<file path="src/rtl/lcplc_flag_pkg.sv">
// Shared flag definitions for the blocked flag generator and checker.
// A flag_t packs to 4 bits as {last_i, last_b, last_r, last_s}. Bit 0 is last_s.
package lcplc_flag_pkg;

    localparam int FLAG_S    = 0;
    localparam int FLAG_R    = 1;
    localparam int FLAG_B    = 2;
    localparam int FLAG_I    = 3;
    localparam int NUM_FLAGS = 4;

    typedef struct packed {
        logic last_i;
        logic last_b;
        logic last_r;
        logic last_s;
    } flag_t;

    // Build a flag word from the individual flag bits.
    function automatic flag_t make_flags(input logic s, input logic r,
                                         input logic b, input logic i);
        flag_t f;
        f.last_s = s;
        f.last_r = r;
        f.last_b = b;
        f.last_i = i;
        return f;
    endfunction

endpackage

</file>
<file path="src/rtl/blocked_position_counter.sv">
// Tracks the position inside a blocked image.
// Nesting order, from innermost outward: sample, line, band, block-col, block-row.
// Blocks on the right and bottom edges are truncated to fit the image.
// The expected flags for the current position are produced combinationally.
// The counters advance on each step. A restart returns them to the image origin.
module blocked_position_counter
    import lcplc_flag_pkg::*;
#(
    parameter int MAX_BLOCK_SAMPLE_LOG = 4,
    parameter int MAX_BLOCK_LINE_LOG   = 4,
    parameter int MAX_IMAGE_SAMPLE_LOG = 12,
    parameter int MAX_IMAGE_LINE_LOG   = 12,
    parameter int MAX_IMAGE_BAND_LOG   = 12
) (
    input  logic                            clk,
    input  logic                            rst,
    input  logic [MAX_BLOCK_SAMPLE_LOG-1:0] config_block_samples,
    input  logic [MAX_BLOCK_LINE_LOG-1:0]   config_block_lines,
    input  logic [MAX_IMAGE_SAMPLE_LOG-1:0] config_image_samples,
    input  logic [MAX_IMAGE_LINE_LOG-1:0]   config_image_lines,
    input  logic [MAX_IMAGE_BAND_LOG-1:0]   config_image_bands,
    input  logic                            step,
    input  logic                            restart,
    output flag_t                           exp_flags
);

    logic [MAX_BLOCK_SAMPLE_LOG-1:0] sample_cnt;
    logic [MAX_BLOCK_LINE_LOG-1:0]   line_cnt;
    logic [MAX_IMAGE_BAND_LOG-1:0]   band_cnt;
    logic [MAX_IMAGE_SAMPLE_LOG-1:0] col_origin;
    logic [MAX_IMAGE_LINE_LOG-1:0]   row_origin;

    logic [MAX_IMAGE_SAMPLE_LOG-1:0] block_samples_ext;
    logic [MAX_IMAGE_LINE_LOG-1:0]   block_lines_ext;
    logic [MAX_IMAGE_SAMPLE_LOG-1:0] col_remaining;
    logic [MAX_IMAGE_LINE_LOG-1:0]   row_remaining;
    logic [MAX_IMAGE_SAMPLE_LOG-1:0] width_m1;
    logic [MAX_IMAGE_LINE_LOG-1:0]   height_m1;
    logic                            last_sample;
    logic                            last_line;
    logic                            last_band;
    logic                            last_col;
    logic                            last_row;

    // Remaining extent from the block origin to the image edge, minus one.
    // The edge block is the one whose remaining extent fits inside a full block.
    assign block_samples_ext = MAX_IMAGE_SAMPLE_LOG'(config_block_samples);
    assign block_lines_ext   = MAX_IMAGE_LINE_LOG'(config_block_lines);
    assign col_remaining     = config_image_samples - col_origin;
    assign row_remaining     = config_image_lines - row_origin;
    assign last_col          = (col_remaining <= block_samples_ext);
    assign last_row          = (row_remaining <= block_lines_ext);
    assign width_m1          = last_col ? col_remaining : block_samples_ext;
    assign height_m1         = last_row ? row_remaining : block_lines_ext;

    assign last_sample = (MAX_IMAGE_SAMPLE_LOG'(sample_cnt) == width_m1);
    assign last_line   = (MAX_IMAGE_LINE_LOG'(line_cnt) == height_m1);
    assign last_band   = (band_cnt == config_image_bands);

    assign exp_flags.last_s = last_sample;
    assign exp_flags.last_r = last_sample && last_line;
    assign exp_flags.last_b = last_sample && last_line && last_band;
    assign exp_flags.last_i = last_sample && last_line && last_band && last_col && last_row;

    // Nested counter update: each level advances when the level below wraps.
    always_ff @(posedge clk or negedge rst) begin
        if (!rst) begin
            sample_cnt <= '0;
            line_cnt   <= '0;
            band_cnt   <= '0;
            col_origin <= '0;
            row_origin <= '0;
        end else if (restart || (step && exp_flags.last_i)) begin
            sample_cnt <= '0;
            line_cnt   <= '0;
            band_cnt   <= '0;
            col_origin <= '0;
            row_origin <= '0;
        end else if (step) begin
            if (!last_sample) begin
                sample_cnt <= sample_cnt + 1'b1;
            end else begin
                sample_cnt <= '0;
                if (!last_line) begin
                    line_cnt <= line_cnt + 1'b1;
                end else begin
                    line_cnt <= '0;
                    if (!last_band) begin
                        band_cnt <= band_cnt + 1'b1;
                    end else begin
                        band_cnt <= '0;
                        if (!last_col) begin
                            col_origin <= col_origin + block_samples_ext + MAX_IMAGE_SAMPLE_LOG'(1);
                        end else begin
                            // The last block-row never reaches this branch: its
                            // final beat raises exp_i, which restarts the image above.
                            col_origin <= '0;
                            row_origin <= row_origin + block_lines_ext + MAX_IMAGE_LINE_LOG'(1);
                        end
                    end
                end
            end
        end
    end

endmodule

</file>
<file path="src/rtl/flag_checker_blocked.sv">
// Receive-side flag checker for blocked-order AXIS streams.
// It regenerates the expected last_s/r/b/i flags and compares them with the
// received flags. Mismatches set sticky error bits and bump a saturating counter.
// The flags are stripped, and the data is forwarded through one register stage.
module flag_checker_blocked
    import lcplc_flag_pkg::*;
#(
    parameter int DATA_WIDTH           = 16,
    parameter int MAX_BLOCK_SAMPLE_LOG = 4,
    parameter int MAX_BLOCK_LINE_LOG   = 4,
    parameter int MAX_IMAGE_SAMPLE_LOG = 12,
    parameter int MAX_IMAGE_LINE_LOG   = 12,
    parameter int MAX_IMAGE_BAND_LOG   = 12,
    parameter int ERR_CNT_WIDTH        = 16
) (
    input  logic                            clk,
    input  logic                            rst,
    input  logic [MAX_BLOCK_SAMPLE_LOG-1:0] config_block_samples,
    input  logic [MAX_BLOCK_LINE_LOG-1:0]   config_block_lines,
    input  logic [MAX_IMAGE_SAMPLE_LOG-1:0] config_image_samples,
    input  logic [MAX_IMAGE_LINE_LOG-1:0]   config_image_lines,
    input  logic [MAX_IMAGE_BAND_LOG-1:0]   config_image_bands,
    input  logic [DATA_WIDTH-1:0]           input_data,
    input  logic                            input_last_s,
    input  logic                            input_last_r,
    input  logic                            input_last_b,
    input  logic                            input_last_i,
    input  logic                            input_valid,
    output logic                            input_ready,
    output logic [DATA_WIDTH-1:0]           output_data,
    output logic                            output_valid,
    input  logic                            output_ready,
    output logic [NUM_FLAGS-1:0]            flag_error,
    output logic [ERR_CNT_WIDTH-1:0]        error_count,
    output logic                            image_done
);

    flag_t                rx_flags;
    flag_t                exp_flags;
    logic [NUM_FLAGS-1:0] mismatch;
    logic                 accept;

    // Increment that sticks at all-ones instead of wrapping.
    function automatic logic [ERR_CNT_WIDTH-1:0] sat_inc(input logic [ERR_CNT_WIDTH-1:0] v);
        return (&v) ? v : v + 1'b1;
    endfunction

    assign rx_flags    = make_flags(input_last_s, input_last_r, input_last_b, input_last_i);
    assign input_ready = !output_valid || output_ready;
    assign accept      = input_valid && input_ready;
    assign mismatch    = rx_flags ^ exp_flags;

    // A received last_i forces a resync to image start, whatever was expected.
    blocked_position_counter #(
        .MAX_BLOCK_SAMPLE_LOG (MAX_BLOCK_SAMPLE_LOG),
        .MAX_BLOCK_LINE_LOG   (MAX_BLOCK_LINE_LOG),
        .MAX_IMAGE_SAMPLE_LOG (MAX_IMAGE_SAMPLE_LOG),
        .MAX_IMAGE_LINE_LOG   (MAX_IMAGE_LINE_LOG),
        .MAX_IMAGE_BAND_LOG   (MAX_IMAGE_BAND_LOG)
    ) u_position (
        .clk                  (clk),
        .rst                  (rst),
        .config_block_samples (config_block_samples),
        .config_block_lines   (config_block_lines),
        .config_image_samples (config_image_samples),
        .config_image_lines   (config_image_lines),
        .config_image_bands   (config_image_bands),
        .step                 (accept),
        .restart              (accept && input_last_i),
        .exp_flags            (exp_flags)
    );

    // Output register: load on accept, otherwise hold until downstream takes it.
    always_ff @(posedge clk or negedge rst) begin
        if (!rst) begin
            output_data  <= '0;
            output_valid <= 1'b0;
        end else if (accept) begin
            output_data  <= input_data;
            output_valid <= 1'b1;
        end else if (output_ready) begin
            output_valid <= 1'b0;
        end
    end

    // Sticky per-flag errors, a saturating mismatch counter and the image_done pulse.
    always_ff @(posedge clk or negedge rst) begin
        if (!rst) begin
            flag_error  <= '0;
            error_count <= '0;
            image_done  <= 1'b0;
        end else begin
            image_done <= accept && input_last_i;
            if (accept) begin
                flag_error <= flag_error | mismatch;
                if (|mismatch) begin
                    error_count <= sat_inc(error_count);
                end
            end
        end
    end

endmodule

</file>
<file path="config.mk">
export PLATFORM = ihp-sg13g2
export DESIGN_NAME = flag_checker_blocked
export DESIGN_NICKNAME = d
export VERILOG_FILES = /design/src/rtl/lcplc_flag_pkg.sv /design/src/rtl/blocked_position_counter.sv /design/src/rtl/flag_checker_blocked.sv
export SDC_FILE = /design/constraint.sdc
export NUM_CORES = 1
export LEC_CHECK = 0
export BUFFER_PORTS_ARGS = -buffer_cell sg13g2_buf_2
export CAP_MARGIN = 20
export CORE_UTILIZATION = 58
export CTS_CLUSTER_SIZE = 5
export DETAILED_ROUTE_END_ITERATION = 10
export PLACE_DENSITY = 0.83
export RECOVER_POWER = 100
export SLEW_MARGIN = 20
export SYNTH_ARGS = -nofsm -noshare
export SYNTH_HDL_FRONTEND = slang
export SYNTH_SLANG_ARGS = --single-unit
</file>
<file path="constraint.sdc">
create_clock -name clk -period 3.32 [get_ports clk]
set_input_delay 0.498 -clock clk [delete_from_list [all_inputs] [get_ports clk]]
set_output_delay 0.498 -clock clk [all_outputs]
set_load 0.02 [all_outputs]
</file>
==> impl_metrics.prom, run 1 <==
# TYPE chip_impl_metric gauge
chip_impl_info{name="status",value="finished, violations left"} 1
chip_impl_info{name="violations",value="max-fanout violations"} 1
chip_impl_metric{name="vias_in_the_first_global_route",unit=""} 5182
chip_impl_metric{name="power.ir.vdd_worst",unit="V"} 0.00351
chip_impl_info{name="tritoncts_clock_tree",value="built"} 1
chip_impl_metric{name="finalSetupViolCount",unit=""} 0
chip_impl_info{name="postSynth.topFlopCell",value="sg13g2_dfrbpq_1"} 1
chip_impl_metric{name="fill_cells",unit=""} 931
chip_impl_metric{name="drt_wl_total",unit="um"} 20600
chip_impl_metric{name="synth.net_count",unit=""} 785
chip_impl_metric{name="cp_max_fo",unit=""} 7
chip_impl_metric{name="drt-pass1-iter-count",unit=""} 4
chip_impl_metric{name="final_area",unit="sq um"} 11500
chip_impl_metric{name="areaGrowthSynthToFinish",unit="%"} 10.2
chip_impl_metric{name="die_w",unit="um"} 169
chip_impl_metric{name="yosysWarnings",unit=""} 1
chip_impl_metric{name="power_density",unit="nW/um^2"} 249
chip_impl_metric{name="seq_area_frac_synth",unit="%"} 38.4
chip_impl_metric{name="cts.sink_count",unit=""} 82
chip_impl_metric{name="drv_fanout",unit=""} 1
chip_impl_metric{name="setup_total_negative_slack",unit="ns"} 0
chip_impl_metric{name="initial_antenna_violation_count",unit=""} 0
chip_impl_metric{name="layout-drive-gt1-share",unit="%"} 10.3
chip_impl_metric{name="grt_pass1_wl",unit="um"} 32700
chip_impl_metric{name="total_power",unit="W"} 0.00287
chip_impl_metric{name="well_taps",unit=""} 0
chip_impl_metric{name="antenna_left",unit=""} 0
chip_impl_metric{name="critPathMaxStageDelay",unit="ns"} 0.33
chip_impl_metric{name="synth.ff_latch_count",unit=""} 82
chip_impl_info{name="setup.worst_path.end_class",value="flip-flop"} 1
chip_impl_metric{name="period_minus_slack",unit="ns"} 2.86
chip_impl_metric{name="routedLengthmetal2",unit="um"} 11200
chip_impl_metric{name="metal4_length",unit="um"} 729
chip_impl_metric{name="finalWeightedCongestion",unit=""} 0.522
chip_impl_metric{name="drt_first_iter_violations",unit=""} 342
chip_impl_metric{name="total_cell_area_at_the_placement_stage",unit="sq um"} 11200
chip_impl_metric{name="syn-instance-count",unit=""} 717
chip_impl_metric{name="post_synth.cell_area_avg",unit="sq um"} 14.6
chip_impl_metric{name="max_clock_freq",unit="MHz"} 350
chip_impl_metric{name="grt_start_max_net_pins",unit=""} 17
chip_impl_metric{name="dp_hpwl",unit="um"} 16900
chip_impl_info{name="clock-root-buffer",value="sg13g2_buf_4"} 1
chip_impl_metric{name="worst_ep_arrival_time",unit="ns"} 3.06
chip_impl_metric{name="drt-wirelength-per-cell",unit="um"} 24.8
chip_impl_info{name="critical-path-slowest-cell",value="sg13g2_a221oi_1"} 1
chip_impl_metric{name="max-cap-violations",unit=""} 0
chip_impl_metric{name="timing.max_slew.rel_slack",unit="%"} 84.3
chip_impl_metric{name="skew",unit="ns"} 0.00386
chip_impl_metric{name="drc_errors",unit=""} 0
chip_impl_metric{name="cts_setup_buffers",unit=""} 0
chip_impl_metric{name="synth_top_area_share",unit="%"} 38.4
chip_impl_metric{name="buffer_ports.inserted",unit=""} 106
chip_impl_info{name="rsz0062_at_grt",value="false"} 1
chip_impl_metric{name="clk_path_buf_depth",unit=""} 2
chip_impl_metric{name="number_of_unique_standard_cell_types_used_by_synthesis",unit=""} 34
chip_impl_metric{name="chip_height",unit="um"} 169
chip_impl_metric{name="ctsHoldBuffers",unit=""} 0
chip_impl_metric{name="total_leakage_power",unit="nW"} 443
chip_impl_metric{name="report.final.slew_viol_count",unit=""} 0
chip_impl_info{name="synth.area.top_cells",value="sg13g2_dfrbpq_1 (38%), sg13g2_xnor2_1 (8.0%), sg13g2_o21ai_1 (6.9%), sg13g2_mux2_1 (5.4%), sg13g2_nor2_1 (4.3%)"} 1
chip_impl_info{name="crit_type",value="flip-flop to flip-flop"} 1
chip_impl_info{name="min-delay-path-class",value="flip-flop to flip-flop"} 1
chip_impl_metric{name="globalRouteTotalUtil",unit="%"} 9.70
chip_impl_metric{name="route.detailed.vias_per_inst",unit=""} 6.34
chip_impl_info{name="path_cells",value="xnor2_1 > nor2_1 > or4_1 > nor4_1 > nand4_1 > nor4_2 > nand4_1 > mux2_1 > nor2_1 > xor2_1 > a221oi_1 > buf_1 > nor3_1 > xor2_1"} 1
chip_impl_metric{name="cts-buffers-inserted",unit=""} 17
chip_impl_metric{name="pin_count",unit=""} 107
chip_impl_metric{name="worst-slew-pin-transition",unit="ns"} 0.393
chip_impl_metric{name="cts_repair_resize_count",unit=""} 0
chip_impl_metric{name="finalHoldViolations",unit=""} 0
chip_impl_metric{name="coreArea",unit="sq um"} 17700
chip_impl_info{name="critPathLaunchType",value="flip-flop"} 1
chip_impl_metric{name="post_synth_instance_area",unit="sq um"} 10500
chip_impl_metric{name="final_min_period_over_clock_period",unit="%"} 86.0
chip_impl_info{name="synthMostInstantiatedCell",value="sg13g2_dfrbpq_1"} 1
chip_impl_metric{name="num-nets-final",unit=""} 888
chip_impl_metric{name="h-tree-depth",unit=""} 4
chip_impl_metric{name="path_clk_slew",unit="ns"} 0.03
chip_impl_metric{name="placement_rows",unit=""} 35
chip_impl_metric{name="detailroute.via_count",unit=""} 5279
chip_impl_metric{name="required",unit="ns"} 3.53
chip_impl_metric{name="metal3_length",unit="um"} 8710
chip_impl_metric{name="clk_latency",unit="ns"} 0.33
chip_impl_metric{name="design.die.area",unit="sq um"} 28700
chip_impl_metric{name="antennaDiodeCount",unit=""} 0
chip_impl_metric{name="start_util",unit="%"} 59.1
chip_impl_info{name="synth_top_area_cell",value="sg13g2_dfrbpq_1"} 1
chip_impl_metric{name="aggregate_global_routing_overflow",unit=""} 0
chip_impl_info{name="ys_top_cells_by_count",value="sg13g2_dfrbpq_1 (82), sg13g2_o21ai_1 (80), sg13g2_nor2_1 (62)"} 1
==> critical path, delay by kind of cell (launching register included) <==
kind                   cells  cell delay [ns]
flip-flops                 1             0.26
AO/OA/AOI/OAI              1             0.33
buffers and inverters      1             0.20
multiplexers               1             0.27
AND/OR/NAND/NOR            8             1.20
XOR/XNOR                   3             0.47
==> registers in the layout, summed over array words and instances (netlist names) <==
name,cells
error_count,16
u_position.row_origin,12
u_position.line_cnt,4
u_position.col_origin,12
u_position.band_cnt,12
flag_error,4
output_valid,1
u_position.sample_cnt,4
image_done,1
output_data,16
==> final cells by class <==
type / count / area, sq um / share of cell area [%]
inverters: 30 / 163 / 1.41
clock inverters: 14 / 76.2 / 0.660
flip-flops and latches: 82 / 4020 / 34.8
multi-input cells: 551 / 5770 / 50.0
clock buffers: 17 / 392 / 3.40
repair buffers: 138 / 1120 / 9.73
==> logic make-up (layout without fill, tap and decap cells) <==
kind of cell	count (synthesis)	in the layout	synth area share (%)
simple gates	309	309	26.6
flops	82	82	38.4
compound gates	135	135	12.9
xor+xnor	76	76	10.5
buf+inv	84	199	6.27
mux	31	31	5.37
==> path summary, 6_finish.rpt <==
| path | start | endpoint | slack (ns) | cells past startpoint |
|---|---|---|---|---|
| max | u_position.col_origin[7]$_DFFE_PN0P_ | error_count[7]$_DFFE_PN0P_ | 0.46 | 14 |
| min | flag_error[1]$_DFFE_PN0P_ | flag_error[1]$_DFFE_PN0P_ | 0.30 | 1 |
| max reg2reg | u_position.col_origin[7]$_DFFE_PN0P_ | error_count[7]$_DFFE_PN0P_ | 0.46 | 14 |
| min reg2reg | flag_error[1]$_DFFE_PN0P_ | flag_error[1]$_DFFE_PN0P_ | 0.30 | 1 |
| max in group asynchronous | rst | output_data[3]$_DFFE_PN0P_ | 2.09 | 4 |
| min in group asynchronous | rst | u_position.band_cnt[7]$_DFFE_PN0P_ | 0.47 | 1 |
==> per-layer routing <==
metal	global-route usage (%)	share of wire [%]
Metal4	0.127	3.5
Metal5	0	0
Metal2	25.7	54
Metal3	14.3	42
==> stage by stage <==
| stage | worst slack [ns] | utilization, % | hold WS (ns) | instances |
|---|---|---|---|---|
| 3_5_place_dp | 0.276 | 63.1 | 0.292 | 801 |
| 5_1_grt | 0.227 | 65.1 | 0.310 | 832 |
| 6_report | 0.464 | 65.1 | 0.297 | 832 |
| 3_3_place_gp | 0.370 | 63.1 | 0.286 | 801 |
| 4_1_cts | 0.539 | 65.7 | 0.301 | 832 |
| 2_1_floorplan | 0.765 | - | 0.283 | 717 |
==> where the power goes <==
part	switching, W	total, W	internal (W)
Clock	0.000263	0.000639	0.000376
Combinational	0.000333	0.000611	0.000278
Sequential	0.000108	0.00162	0.00151
Total	0.000704	0.00287	0.00217
==> placed cells by master, fill, tap and decap left out, drive strengths merged, types with 8 or more instances in the layout <==
| cell | netlist | layout |
|---|---|---|
| nor2 | 64 | 64 |
| and3 | 8 | 8 |
| nor2b | 29 | 29 |
| xor2 | 18 | 18 |
| a22oi | 9 | 9 |
| nand2 | 46 | 46 |
| o21ai | 80 | 80 |
| and2 | 19 | 19 |
| nand2b | 49 | 49 |
| mux2 | 31 | 31 |
| a221oi | 9 | 9 |
| buf | 54 | 155 |
| nor3 | 19 | 19 |
| xnor2 | 58 | 58 |
| or2 | 13 | 13 |
| inv | 30 | 44 |
| a21o | 14 | 14 |
| a21oi | 23 | 23 |
| dfrbpq | 82 | 82 |
| nand4 | 21 | 21 |
| nand3 | 19 | 19 |
Power figures use the tool's default switching activity.
==> run 2, diff against run 1 <==
--- a/config.mk
+++ b/config.mk
@@ -12,6 +12,7 @@
 export DETAILED_ROUTE_END_ITERATION = 10
 export PLACE_DENSITY = 0.83
 export RECOVER_POWER = 100
+export REMOVE_ABC_BUFFERS = 1
 export SLEW_MARGIN = 20
 export SYNTH_ARGS = -nofsm -noshare
 export SYNTH_HDL_FRONTEND = slang
==> impl_metrics.prom, run 2 (synthesis gave the netlist of run 1 again) <==
# TYPE chip_impl_metric gauge
chip_impl_info{name="cpLargestDelayFamily",value="simple AND/OR/NAND/NOR gates"} 1
chip_impl_metric{name="drc_errors",unit=""} 0
chip_impl_metric{name="drt_wl_total",unit="um"} 21000
chip_impl_metric{name="h-tree-depth",unit=""} 4
chip_impl_metric{name="initial_antenna_violation_count",unit=""} 0
chip_impl_metric{name="period_minus_slack",unit="ns"} 2.80
chip_impl_metric{name="cts.sink_count",unit=""} 82
chip_impl_info{name="most-common-layout-cells",value="sg13g2_dfrbpq_1 (82), sg13g2_o21ai_1 (80), sg13g2_buf_1 (74)"} 1
chip_impl_metric{name="detailroute.via_count",unit=""} 5342
chip_impl_info{name="tritoncts_clock_tree",value="built"} 1
chip_impl_metric{name="drt_first_iter_violations",unit=""} 333
chip_impl_info{name="worstHoldEndpoint",value="flag_error[2]$_DFFE_PN0P_"} 1
chip_impl_metric{name="grt_pass1_wl",unit="um"} 33700
chip_impl_metric{name="route.detailed.vias_per_inst",unit=""} 6.41
chip_impl_metric{name="storage_element_area",unit="sq um"} 4020
chip_impl_metric{name="cts_setup_buffers",unit=""} 0
chip_impl_metric{name="setup_total_negative_slack",unit="ns"} 0
chip_impl_metric{name="start_util",unit="%"} 59.1
chip_impl_info{name="setup.worst_path.end_class",value="flip-flop"} 1
chip_impl_metric{name="placed_cells",unit=""} 803
chip_impl_metric{name="timing.max_slew.rel_slack",unit="%"} 84.5
chip_impl_metric{name="timing.hold.worst_path_depth",unit=""} 1
chip_impl_metric{name="antennaDiodeCount",unit=""} 0
chip_impl_metric{name="cts_repair_resize_count",unit=""} 0
chip_impl_metric{name="worst-slew-pin-transition",unit="ns"} 0.388
chip_impl_info{name="min_from",value="flag_error[2]$_DFFE_PN0P_"} 1
chip_impl_metric{name="finalWeightedCongestion",unit=""} 0.516
chip_impl_metric{name="pin_count",unit=""} 107
chip_impl_metric{name="path_clk_slew",unit="ns"} 0.04
chip_impl_metric{name="metal4_length",unit="um"} 786
chip_impl_metric{name="well_taps",unit=""} 0
chip_impl_metric{name="timing.hold.ws",unit="ns"} 0.280
chip_impl_metric{name="skew",unit="ns"} 0.00527
chip_impl_metric{name="total_cell_area_at_the_placement_stage",unit="sq um"} 11200
chip_impl_metric{name="worst_ep_arrival_time",unit="ns"} 3.01
chip_impl_metric{name="max_clock_freq",unit="MHz"} 357
chip_impl_info{name="path_cells",value="xnor2_1 > nor2_1 > or4_1 > nor4_1 > nand4_1 > nor4_1 > nand4_1 > mux2_1 > o21ai_1 > nand4_1 > buf_1 > buf_1 > o21ai_1 > o21ai_1"} 1
chip_impl_metric{name="design.die.area",unit="sq um"} 28700
chip_impl_metric{name="routedLengthmetal2",unit="um"} 12000
chip_impl_metric{name="finalHoldViolations",unit=""} 0
chip_impl_metric{name="fill_cells",unit=""} 944
chip_impl_info{name="min-delay-path-class",value="flip-flop to flip-flop"} 1
chip_impl_metric{name="setup.reg_to_reg.worst_slack",unit="ns"} 0.52
chip_impl_info{name="status",value="finished, violations left"} 1
chip_impl_info{name="critical-path-slowest-cell",value="sg13g2_mux2_1"} 1
chip_impl_metric{name="multiInputGateArea",unit="sq um"} 5770
chip_impl_metric{name="power.ir.vdd_worst",unit="V"} 0.00288
chip_impl_metric{name="layout-drive-gt1-share",unit="%"} 10.2
chip_impl_metric{name="grt_start_max_net_pins",unit=""} 17
chip_impl_info{name="routed.top_layer",value="Metal4"} 1
chip_impl_info{name="clock-root-buffer",value="sg13g2_buf_4"} 1
chip_impl_metric{name="clk_path_buf_depth",unit=""} 2
chip_impl_info{name="layout.cells.most_common",value="sg13g2_dfrbpq_1"} 1
chip_impl_metric{name="num-nets-final",unit=""} 890
chip_impl_metric{name="worst-path-buf-inv",unit=""} 2
chip_impl_info{name="layout_top_registers",value="error_count x16, output_data x16"} 1
chip_impl_info{name="rsz0062_at_grt",value="false"} 1
chip_impl_metric{name="finalSetupViolCount",unit=""} 0
chip_impl_metric{name="cts-buffers-inserted",unit=""} 17
chip_impl_metric{name="drt-pass1-iter-count",unit=""} 4
chip_impl_metric{name="ctsHoldBuffers",unit=""} 0
chip_impl_metric{name="aggregate_global_routing_overflow",unit=""} 0
chip_impl_metric{name="power_density",unit="nW/um^2"} 249
chip_impl_metric{name="vias_in_the_first_global_route",unit=""} 5317
chip_impl_metric{name="antenna_left",unit=""} 0
chip_impl_info{name="crit_type",value="flip-flop to flip-flop"} 1
chip_impl_metric{name="r2r.worst_path.cells",unit=""} 14
chip_impl_info{name="critical_path.reg2reg.endpoint",value="u_position.row_origin[3]$_DFFE_PN0P_"} 1
chip_impl_metric{name="drv_fanout",unit=""} 1
chip_impl_metric{name="final_cells",unit=""} 834
chip_impl_metric{name="metal3_length",unit="um"} 8230
chip_impl_metric{name="required",unit="ns"} 3.53
chip_impl_metric{name="buffer_ports.inserted",unit=""} 106
chip_impl_metric{name="dp_hpwl",unit="um"} 16600
chip_impl_metric{name="chip_height",unit="um"} 169
chip_impl_metric{name="placement_rows",unit=""} 35
chip_impl_metric{name="areaGrowthSynthToFinish",unit="%"} 10.3
chip_impl_metric{name="critPathMaxStageDelay",unit="ns"} 0.27
chip_impl_metric{name="final_min_period_over_clock_period",unit="%"} 84.3
chip_impl_metric{name="cp_max_fo",unit=""} 8
chip_impl_metric{name="drt-wirelength-per-cell",unit="um"} 25.2
chip_impl_metric{name="coreArea",unit="sq um"} 17700
chip_impl_metric{name="max-cap-violations",unit=""} 0
chip_impl_metric{name="total_leakage_power",unit="nW"} 442
chip_impl_info{name="critical_path.reg2reg.startpoint",value="u_position.col_origin[7]$_DFFE_PN0P_"} 1
chip_impl_info{name="violations",value="max-fanout violations"} 1
chip_impl_info{name="critPathLaunchType",value="flip-flop"} 1
chip_impl_metric{name="final_area",unit="sq um"} 11600
chip_impl_metric{name="globalRouteTotalUtil",unit="%"} 9.89
chip_impl_metric{name="clk_latency",unit="ns"} 0.33
chip_impl_metric{name="die_w",unit="um"} 169
chip_impl_metric{name="report.final.slew_viol_count",unit=""} 0
## run 2: cell types whose count changed in the layout (fill, tap and decap cells not counted)
cell           previous run  this run
sg13g2_buf_1             71        74
sg13g2_nor4_1             5         6
sg13g2_nor3_1            19        18
sg13g2_nor3_2             0         1
sg13g2_nor4_2             1         0
sg13g2_buf_2             67        66
## run 2: power by group
part | total (W) | internal (W) | switching (W)
sequential | 0.00162 | 0.00151 | 0.000105
combinational | 0.000612 | 0.000278 | 0.000334
clock | 0.000647 | 0.000376 | 0.000271
## run 2: worst max path at each step
| stage | startpoint | endpoint | slack (ns) | depth (start not counted) |
|---|---|---|---|---|
| after floorplan | config_image_samples[7] | u_position.row_origin[9]$_DFFE_PN0P_ | 0.37 | 13 |
| after global placement | config_image_samples[7] | error_count[14]$_DFFE_PN0P_ | 0.42 | 14 |
| after detailed placement | config_image_samples[7] | u_position.row_origin[3]$_DFFE_PN0P_ | 0.27 | 15 |
| after CTS | u_position.col_origin[7]$_DFFE_PN0P_ | u_position.row_origin[3]$_DFFE_PN0P_ | 0.54 | 14 |
| after global routing | u_position.col_origin[7]$_DFFE_PN0P_ | u_position.row_origin[2]$_DFFE_PN0P_ | 0.23 | 14 |
| final | u_position.col_origin[7]$_DFFE_PN0P_ | u_position.row_origin[3]$_DFFE_PN0P_ | 0.52 | 14 |
## run 2: per-layer routing
layer | vias up | GRT usage [%]
Metal4 | 0 | 0.127
Metal1 | 2709 | -
Metal5 | - | 0
Metal3 | 160 | 13.7
Metal2 | 2473 | 27.3
## run 2: layout make-up
| class | instances | share of cell area, % |
|---|---|---|
| inverters | 30 | 1.41 |
| clock buffers | 17 | 3.39 |
| multi-input cells | 551 | 49.9 |
| repair buffers | 140 | 9.83 |
| flip-flops and latches | 82 | 34.8 |
| clock inverters | 14 | 0.660 |
## run 2: per-stage QoR
stage | power (W) | worst slack [ns] | util [%]
2_1_floorplan | 0.00203 | 0.374 | -
3_5_place_dp | 0.00225 | 0.268 | 63.2
5_1_grt | 0.00300 | 0.230 | 65.2
6_report | 0.00288 | 0.522 | 65.2
4_1_cts | 0.00290 | 0.540 | 65.8
3_3_place_gp | 0.00221 | 0.421 | 63.2
==> run 3, diff against run 2 <==
--- a/config.mk
+++ b/config.mk
@@ -5,12 +5,13 @@
 export SDC_FILE = /design/constraint.sdc
 export NUM_CORES = 1
 export LEC_CHECK = 0
+export ABC_AREA = 1
 export BUFFER_PORTS_ARGS = -buffer_cell sg13g2_buf_2
 export CAP_MARGIN = 20
-export CORE_UTILIZATION = 58
+export CORE_UTILIZATION = 52
 export CTS_CLUSTER_SIZE = 5
 export DETAILED_ROUTE_END_ITERATION = 10
-export PLACE_DENSITY = 0.83
+export PLACE_DENSITY = 0.78
 export RECOVER_POWER = 100
 export REMOVE_ABC_BUFFERS = 1
 export SLEW_MARGIN = 20
==> constraint.sdc (replaced) <==
create_clock -name clk -period 2.25 [get_ports clk]
set_input_delay 0.3375 -clock clk [delete_from_list [all_inputs] [get_ports clk]]
set_output_delay 0.3375 -clock clk [all_outputs]
set_load 0.02 [all_outputs]
==> impl_metrics.prom, run 3 <==
# TYPE chip_impl_metric gauge
chip_impl_info{name="status",value="finished, violations left"} 1
chip_impl_info{name="violations",value="max-fanout violations, negative setup slack"} 1
chip_impl_metric{name="clk_latency",unit="ns"} 0.30
chip_impl_metric{name="power.ir.vdd_worst",unit="V"} 0.00879
chip_impl_metric{name="total_power",unit="W"} 0.00618
chip_impl_metric{name="yosysWarnings",unit=""} 1
chip_impl_metric{name="initial_antenna_violation_count",unit=""} 0
chip_impl_info{name="most-common-layout-cells",value="sg13g2_buf_1 (186), sg13g2_nand2_1 (92), sg13g2_inv_1 (83), sg13g2_buf_2 (83), sg13g2_nand2_2 (81)"} 1
chip_impl_metric{name="worst-slew-pin-transition",unit="ns"} 0.327
chip_impl_metric{name="placement_rows",unit=""} 36
chip_impl_metric{name="worst_ep_arrival_time",unit="ns"} 2.90
chip_impl_metric{name="grt_pass1_wl",unit="um"} 35300
chip_impl_metric{name="finalHoldViolations",unit=""} 0
chip_impl_metric{name="drv_fanout",unit=""} 1
chip_impl_metric{name="clock_power_share",unit="%"} 25.5
chip_impl_metric{name="route.detailed.vias_per_inst",unit=""} 5.59
chip_impl_metric{name="skew",unit="ns"} 0.0134
chip_impl_metric{name="vias_in_the_first_global_route",unit=""} 5635
chip_impl_metric{name="total_leakage_power",unit="nW"} 440
chip_impl_metric{name="swShare",unit="%"} 28.7
chip_impl_metric{name="timing.hold.ws",unit="ns"} 0.232
chip_impl_metric{name="globalRouteTotalUtil",unit="%"} 9.79
chip_impl_metric{name="cp_max_fo",unit=""} 7
chip_impl_info{name="tritoncts_clock_tree",value="built"} 1
chip_impl_info{name="crit_path_frequent_cell",value="sg13g2_nand2_2"} 1
chip_impl_metric{name="clk_path_buf_depth",unit=""} 2
chip_impl_metric{name="synth_top_area_share",unit="%"} 39.5
chip_impl_metric{name="aggregate_global_routing_overflow",unit=""} 0
chip_impl_metric{name="antennaDiodeCount",unit=""} 0
chip_impl_info{name="crit_type",value="flip-flop to flip-flop"} 1
chip_impl_metric{name="seq_power_share",unit="%"} 41.6
chip_impl_metric{name="power.net_switching",unit="W"} 0.00177
chip_impl_metric{name="drt_wl_total",unit="um"} 22600
chip_impl_metric{name="seq_area_frac_synth",unit="%"} 39.5
chip_impl_metric{name="timing.hold.worst_path_depth",unit=""} 2
chip_impl_info{name="cpLargestDelayFamily",value="simple AND/OR/NAND/NOR gates"} 1
chip_impl_info{name="clock-root-buffer",value="sg13g2_buf_8"} 1
chip_impl_metric{name="metal3_length",unit="um"} 8120
chip_impl_metric{name="routedLengthmetal2",unit="um"} 13400
chip_impl_info{name="rsz0062_at_grt",value="true"} 1
chip_impl_metric{name="placed_cells",unit=""} 991
chip_impl_metric{name="number_of_unique_standard_cell_types_used_by_synthesis",unit=""} 30
chip_impl_info{name="postSynth.topFlopCell",value="sg13g2_dfrbpq_1"} 1
chip_impl_metric{name="timing.max_slew.rel_slack",unit="%"} 87.0
chip_impl_metric{name="pin_count",unit=""} 107
chip_impl_metric{name="post_synth.cell_area_avg",unit="sq um"} 13.8
chip_impl_metric{name="coreArea",unit="sq um"} 18900
chip_impl_metric{name="power.combinational.fraction",unit="%"} 32.9
chip_impl_metric{name="num-nets-final",unit=""} 1090
chip_impl_metric{name="required",unit="ns"} 2.41
chip_impl_metric{name="report.final.slew_viol_count",unit=""} 0
chip_impl_metric{name="drt_first_iter_violations",unit=""} 352
chip_impl_metric{name="timing.critical_path.depth",unit=""} 31
chip_impl_metric{name="detailroute.via_count",unit=""} 5782
chip_impl_metric{name="buffer_ports.inserted",unit=""} 106
chip_impl_metric{name="final_cells",unit=""} 1034
chip_impl_metric{name="well_taps",unit=""} 0
chip_impl_metric{name="final_min_period_over_clock_period",unit="%"} 122
chip_impl_metric{name="max_clock_freq",unit="MHz"} 365
chip_impl_info{name="min-delay-path-class",value="input pin to flip-flop"} 1
chip_impl_metric{name="r2r.worst_path.cells",unit=""} 31
chip_impl_metric{name="areaGrowthSynthToFinish",unit="%"} 32.2
chip_impl_metric{name="period_minus_slack",unit="ns"} 2.74
chip_impl_info{name="layout_top_registers",value="error_count x16, output_data x16"} 1
chip_impl_metric{name="cts-buffers-inserted",unit=""} 17
chip_impl_metric{name="metal4_length",unit="um"} 1060
chip_impl_metric{name="worst-path-buf-inv",unit=""} 6
chip_impl_info{name="critical-path-slowest-cell",value="sg13g2_dfrbpq_2"} 1
chip_impl_metric{name="drt-pass1-iter-count",unit=""} 5
chip_impl_metric{name="start_util",unit="%"} 53.7
chip_impl_metric{name="total_cell_area_at_the_placement_stage",unit="sq um"} 12300
chip_impl_metric{name="path_clk_slew",unit="ns"} 0.03
chip_impl_metric{name="antenna_left",unit=""} 0
chip_impl_metric{name="timing.final.ws_setup",unit="ns"} -0.486
chip_impl_metric{name="drc_errors",unit=""} 0
chip_impl_metric{name="syn-instance-count",unit=""} 736
chip_impl_metric{name="finalWeightedCongestion",unit=""} 0.495
chip_impl_metric{name="die_w",unit="um"} 175
chip_impl_metric{name="critPathMaxStageDelay",unit="ns"} 0.20
chip_impl_metric{name="design.die.area",unit="sq um"} 30600
chip_impl_info{name="synth_top_area_cell",value="sg13g2_dfrbpq_1"} 1
chip_impl_metric{name="post_synth_instance_area",unit="sq um"} 10200
chip_impl_metric{name="cts.sink_count",unit=""} 82
chip_impl_metric{name="drt-wirelength-per-cell",unit="um"} 21.9
chip_impl_metric{name="power_density",unit="nW/um^2"} 459
chip_impl_metric{name="h-tree-depth",unit=""} 4
chip_impl_info{name="critPathLaunchType",value="flip-flop"} 1
chip_impl_metric{name="finalSetupViolCount",unit=""} 64
chip_impl_metric{name="chip_height",unit="um"} 175
chip_impl_info{name="setup.worst_path.end_class",value="flip-flop"} 1
chip_impl_info{name="ys_top_cells_by_count",value="sg13g2_nand2_1 (142), sg13g2_dfrbpq_1 (82), sg13g2_nand3_1 (77)"} 1
chip_impl_metric{name="grt_start_max_net_pins",unit=""} 17
chip_impl_metric{name="dp_hpwl",unit="um"} 17800
chip_impl_info{name="synthMostInstantiatedCell",value="sg13g2_nand2_1"} 1
chip_impl_metric{name="layout-drive-gt1-share",unit="%"} 21.0
chip_impl_metric{name="max-cap-violations",unit=""} 0
chip_impl_metric{name="final_area",unit="sq um"} 13500
chip_impl_metric{name="synth.ff_latch_count",unit=""} 82
chip_impl_metric{name="power_report.internal_total",unit="W"} 0.00440
chip_impl_info{name="layout.cells.most_common",value="sg13g2_buf_1"} 1
chip_impl_info{name="synth.area.top_cells",value="sg13g2_dfrbpq_1 (39%), sg13g2_nand2_1 (10%), sg13g2_xnor2_1 (9.6%), sg13g2_nand3_1 (6.9%), sg13g2_xor2_1 (4.4%)"} 1
[run 3: cell types whose count changed in the layout (fill, tap and decap cells not counted), moves of 15 or more]
cell	delta
sg13g2_nand2_2	+81
sg13g2_buf_2	+17
sg13g2_nand4_1	-19
sg13g2_nand2_1	+46
sg13g2_nand3_1	+58
sg13g2_buf_1	+112
sg13g2_nand2b_1	-35
sg13g2_buf_16	+17
sg13g2_o21ai_1	-43
sg13g2_inv_1	+39
sg13g2_mux2_1	-15
[run 3: area by class of cell]
type | instances | area, sq um
clock inverter | 14 | 76.2
timing repair buffer | 287 | 2490
inverter | 72 | 401
fill | 910 | 5490
sequential | 82 | 4020
multi-input combinational | 562 | 5720
clock buffer | 17 | 749
[run 3: what timing repair did]
| item | CTS | global route |
|---|---|---|
| cloned | 0 | 0 |
| endpoints found under the setup margin | 64 | 64 |
| resized for setup | 23 | 54 |
| pin swaps | 14 | 13 |
| endpoints found under the hold margin | 0 | 0 |
| setup buffers | 6 | 8 |
| hold buffers | 0 | 0 |
[run 3: power by group through the flow]
stage	Combinational [W]	Clock (W)	Sequential, W
2_1_floorplan	0.00118	0	0.00261
3_3_place_gp	0.00180	0	0.00257
3_5_place_dp	0.00190	0	0.00258
4_1_cts	0.00196	0.00159	0.00257
5_1_grt	0.00226	0.00165	0.00260
6_report	0.00204	0.00158	0.00257
[run 3: per-stage QoR]
step / setup slack [ns] / utilization [%] / setup TNS, ns
after floorplan: -1.55 / - / -53.86
after global placement: -0.538 / 64.8 / -29.57
after detailed placement: -0.659 / 64.8 / -38.04
after CTS: -0.393 / 69.8 / -21.35
after global routing: -0.703 / 71.0 / -38.63
final: -0.486 / 71.0 / -26.46
[run 3: final timing paths]
path	startpoint	endpoint	slack, ns
setup / recovery	u_position.col_origin[0]$_DFFE_PN0P_	u_position.col_origin[5]$_DFFE_PN0P_	-0.49
hold / removal	input_data[8]	output_data[8]$_DFFE_PN0P_	0.23
setup reg to reg	u_position.col_origin[0]$_DFFE_PN0P_	u_position.col_origin[5]$_DFFE_PN0P_	-0.49
hold reg to reg	flag_error[3]$_DFFE_PN0P_	flag_error[3]$_DFFE_PN0P_	0.29
min in group asynchronous	rst	error_count[11]$_DFFE_PN0P_	0.29
max in group asynchronous	rst	u_position.col_origin[9]$_DFFE_PN0P_	1.27
[run 3: kinds of logic (layout without fill, tap and decap cells)]
group / count (synthesis) / in the layout / synth area share [%]
AOI/OAI and AO/OA: 68 / 68 / 6.26
xor gates and xnor gates: 98 / 98 / 14.0
and+or+nand+nor: 380 / 380 / 31.1
DFF: 82 / 82 / 39.5
buffers and inverters: 92 / 390 / 6.31
muxes: 16 / 16 / 2.85
[run 3: metal layers]
layer | track usage, % | up-vias | part of all wire (%)
Metal5 | 0 | - | 0
Metal3 | 12.8 | 190 | 36
Metal4 | 0.355 | 0 | 4.7
Metal2 | 27.8 | 2590 | 59
Metal1 | - | 3002 | -
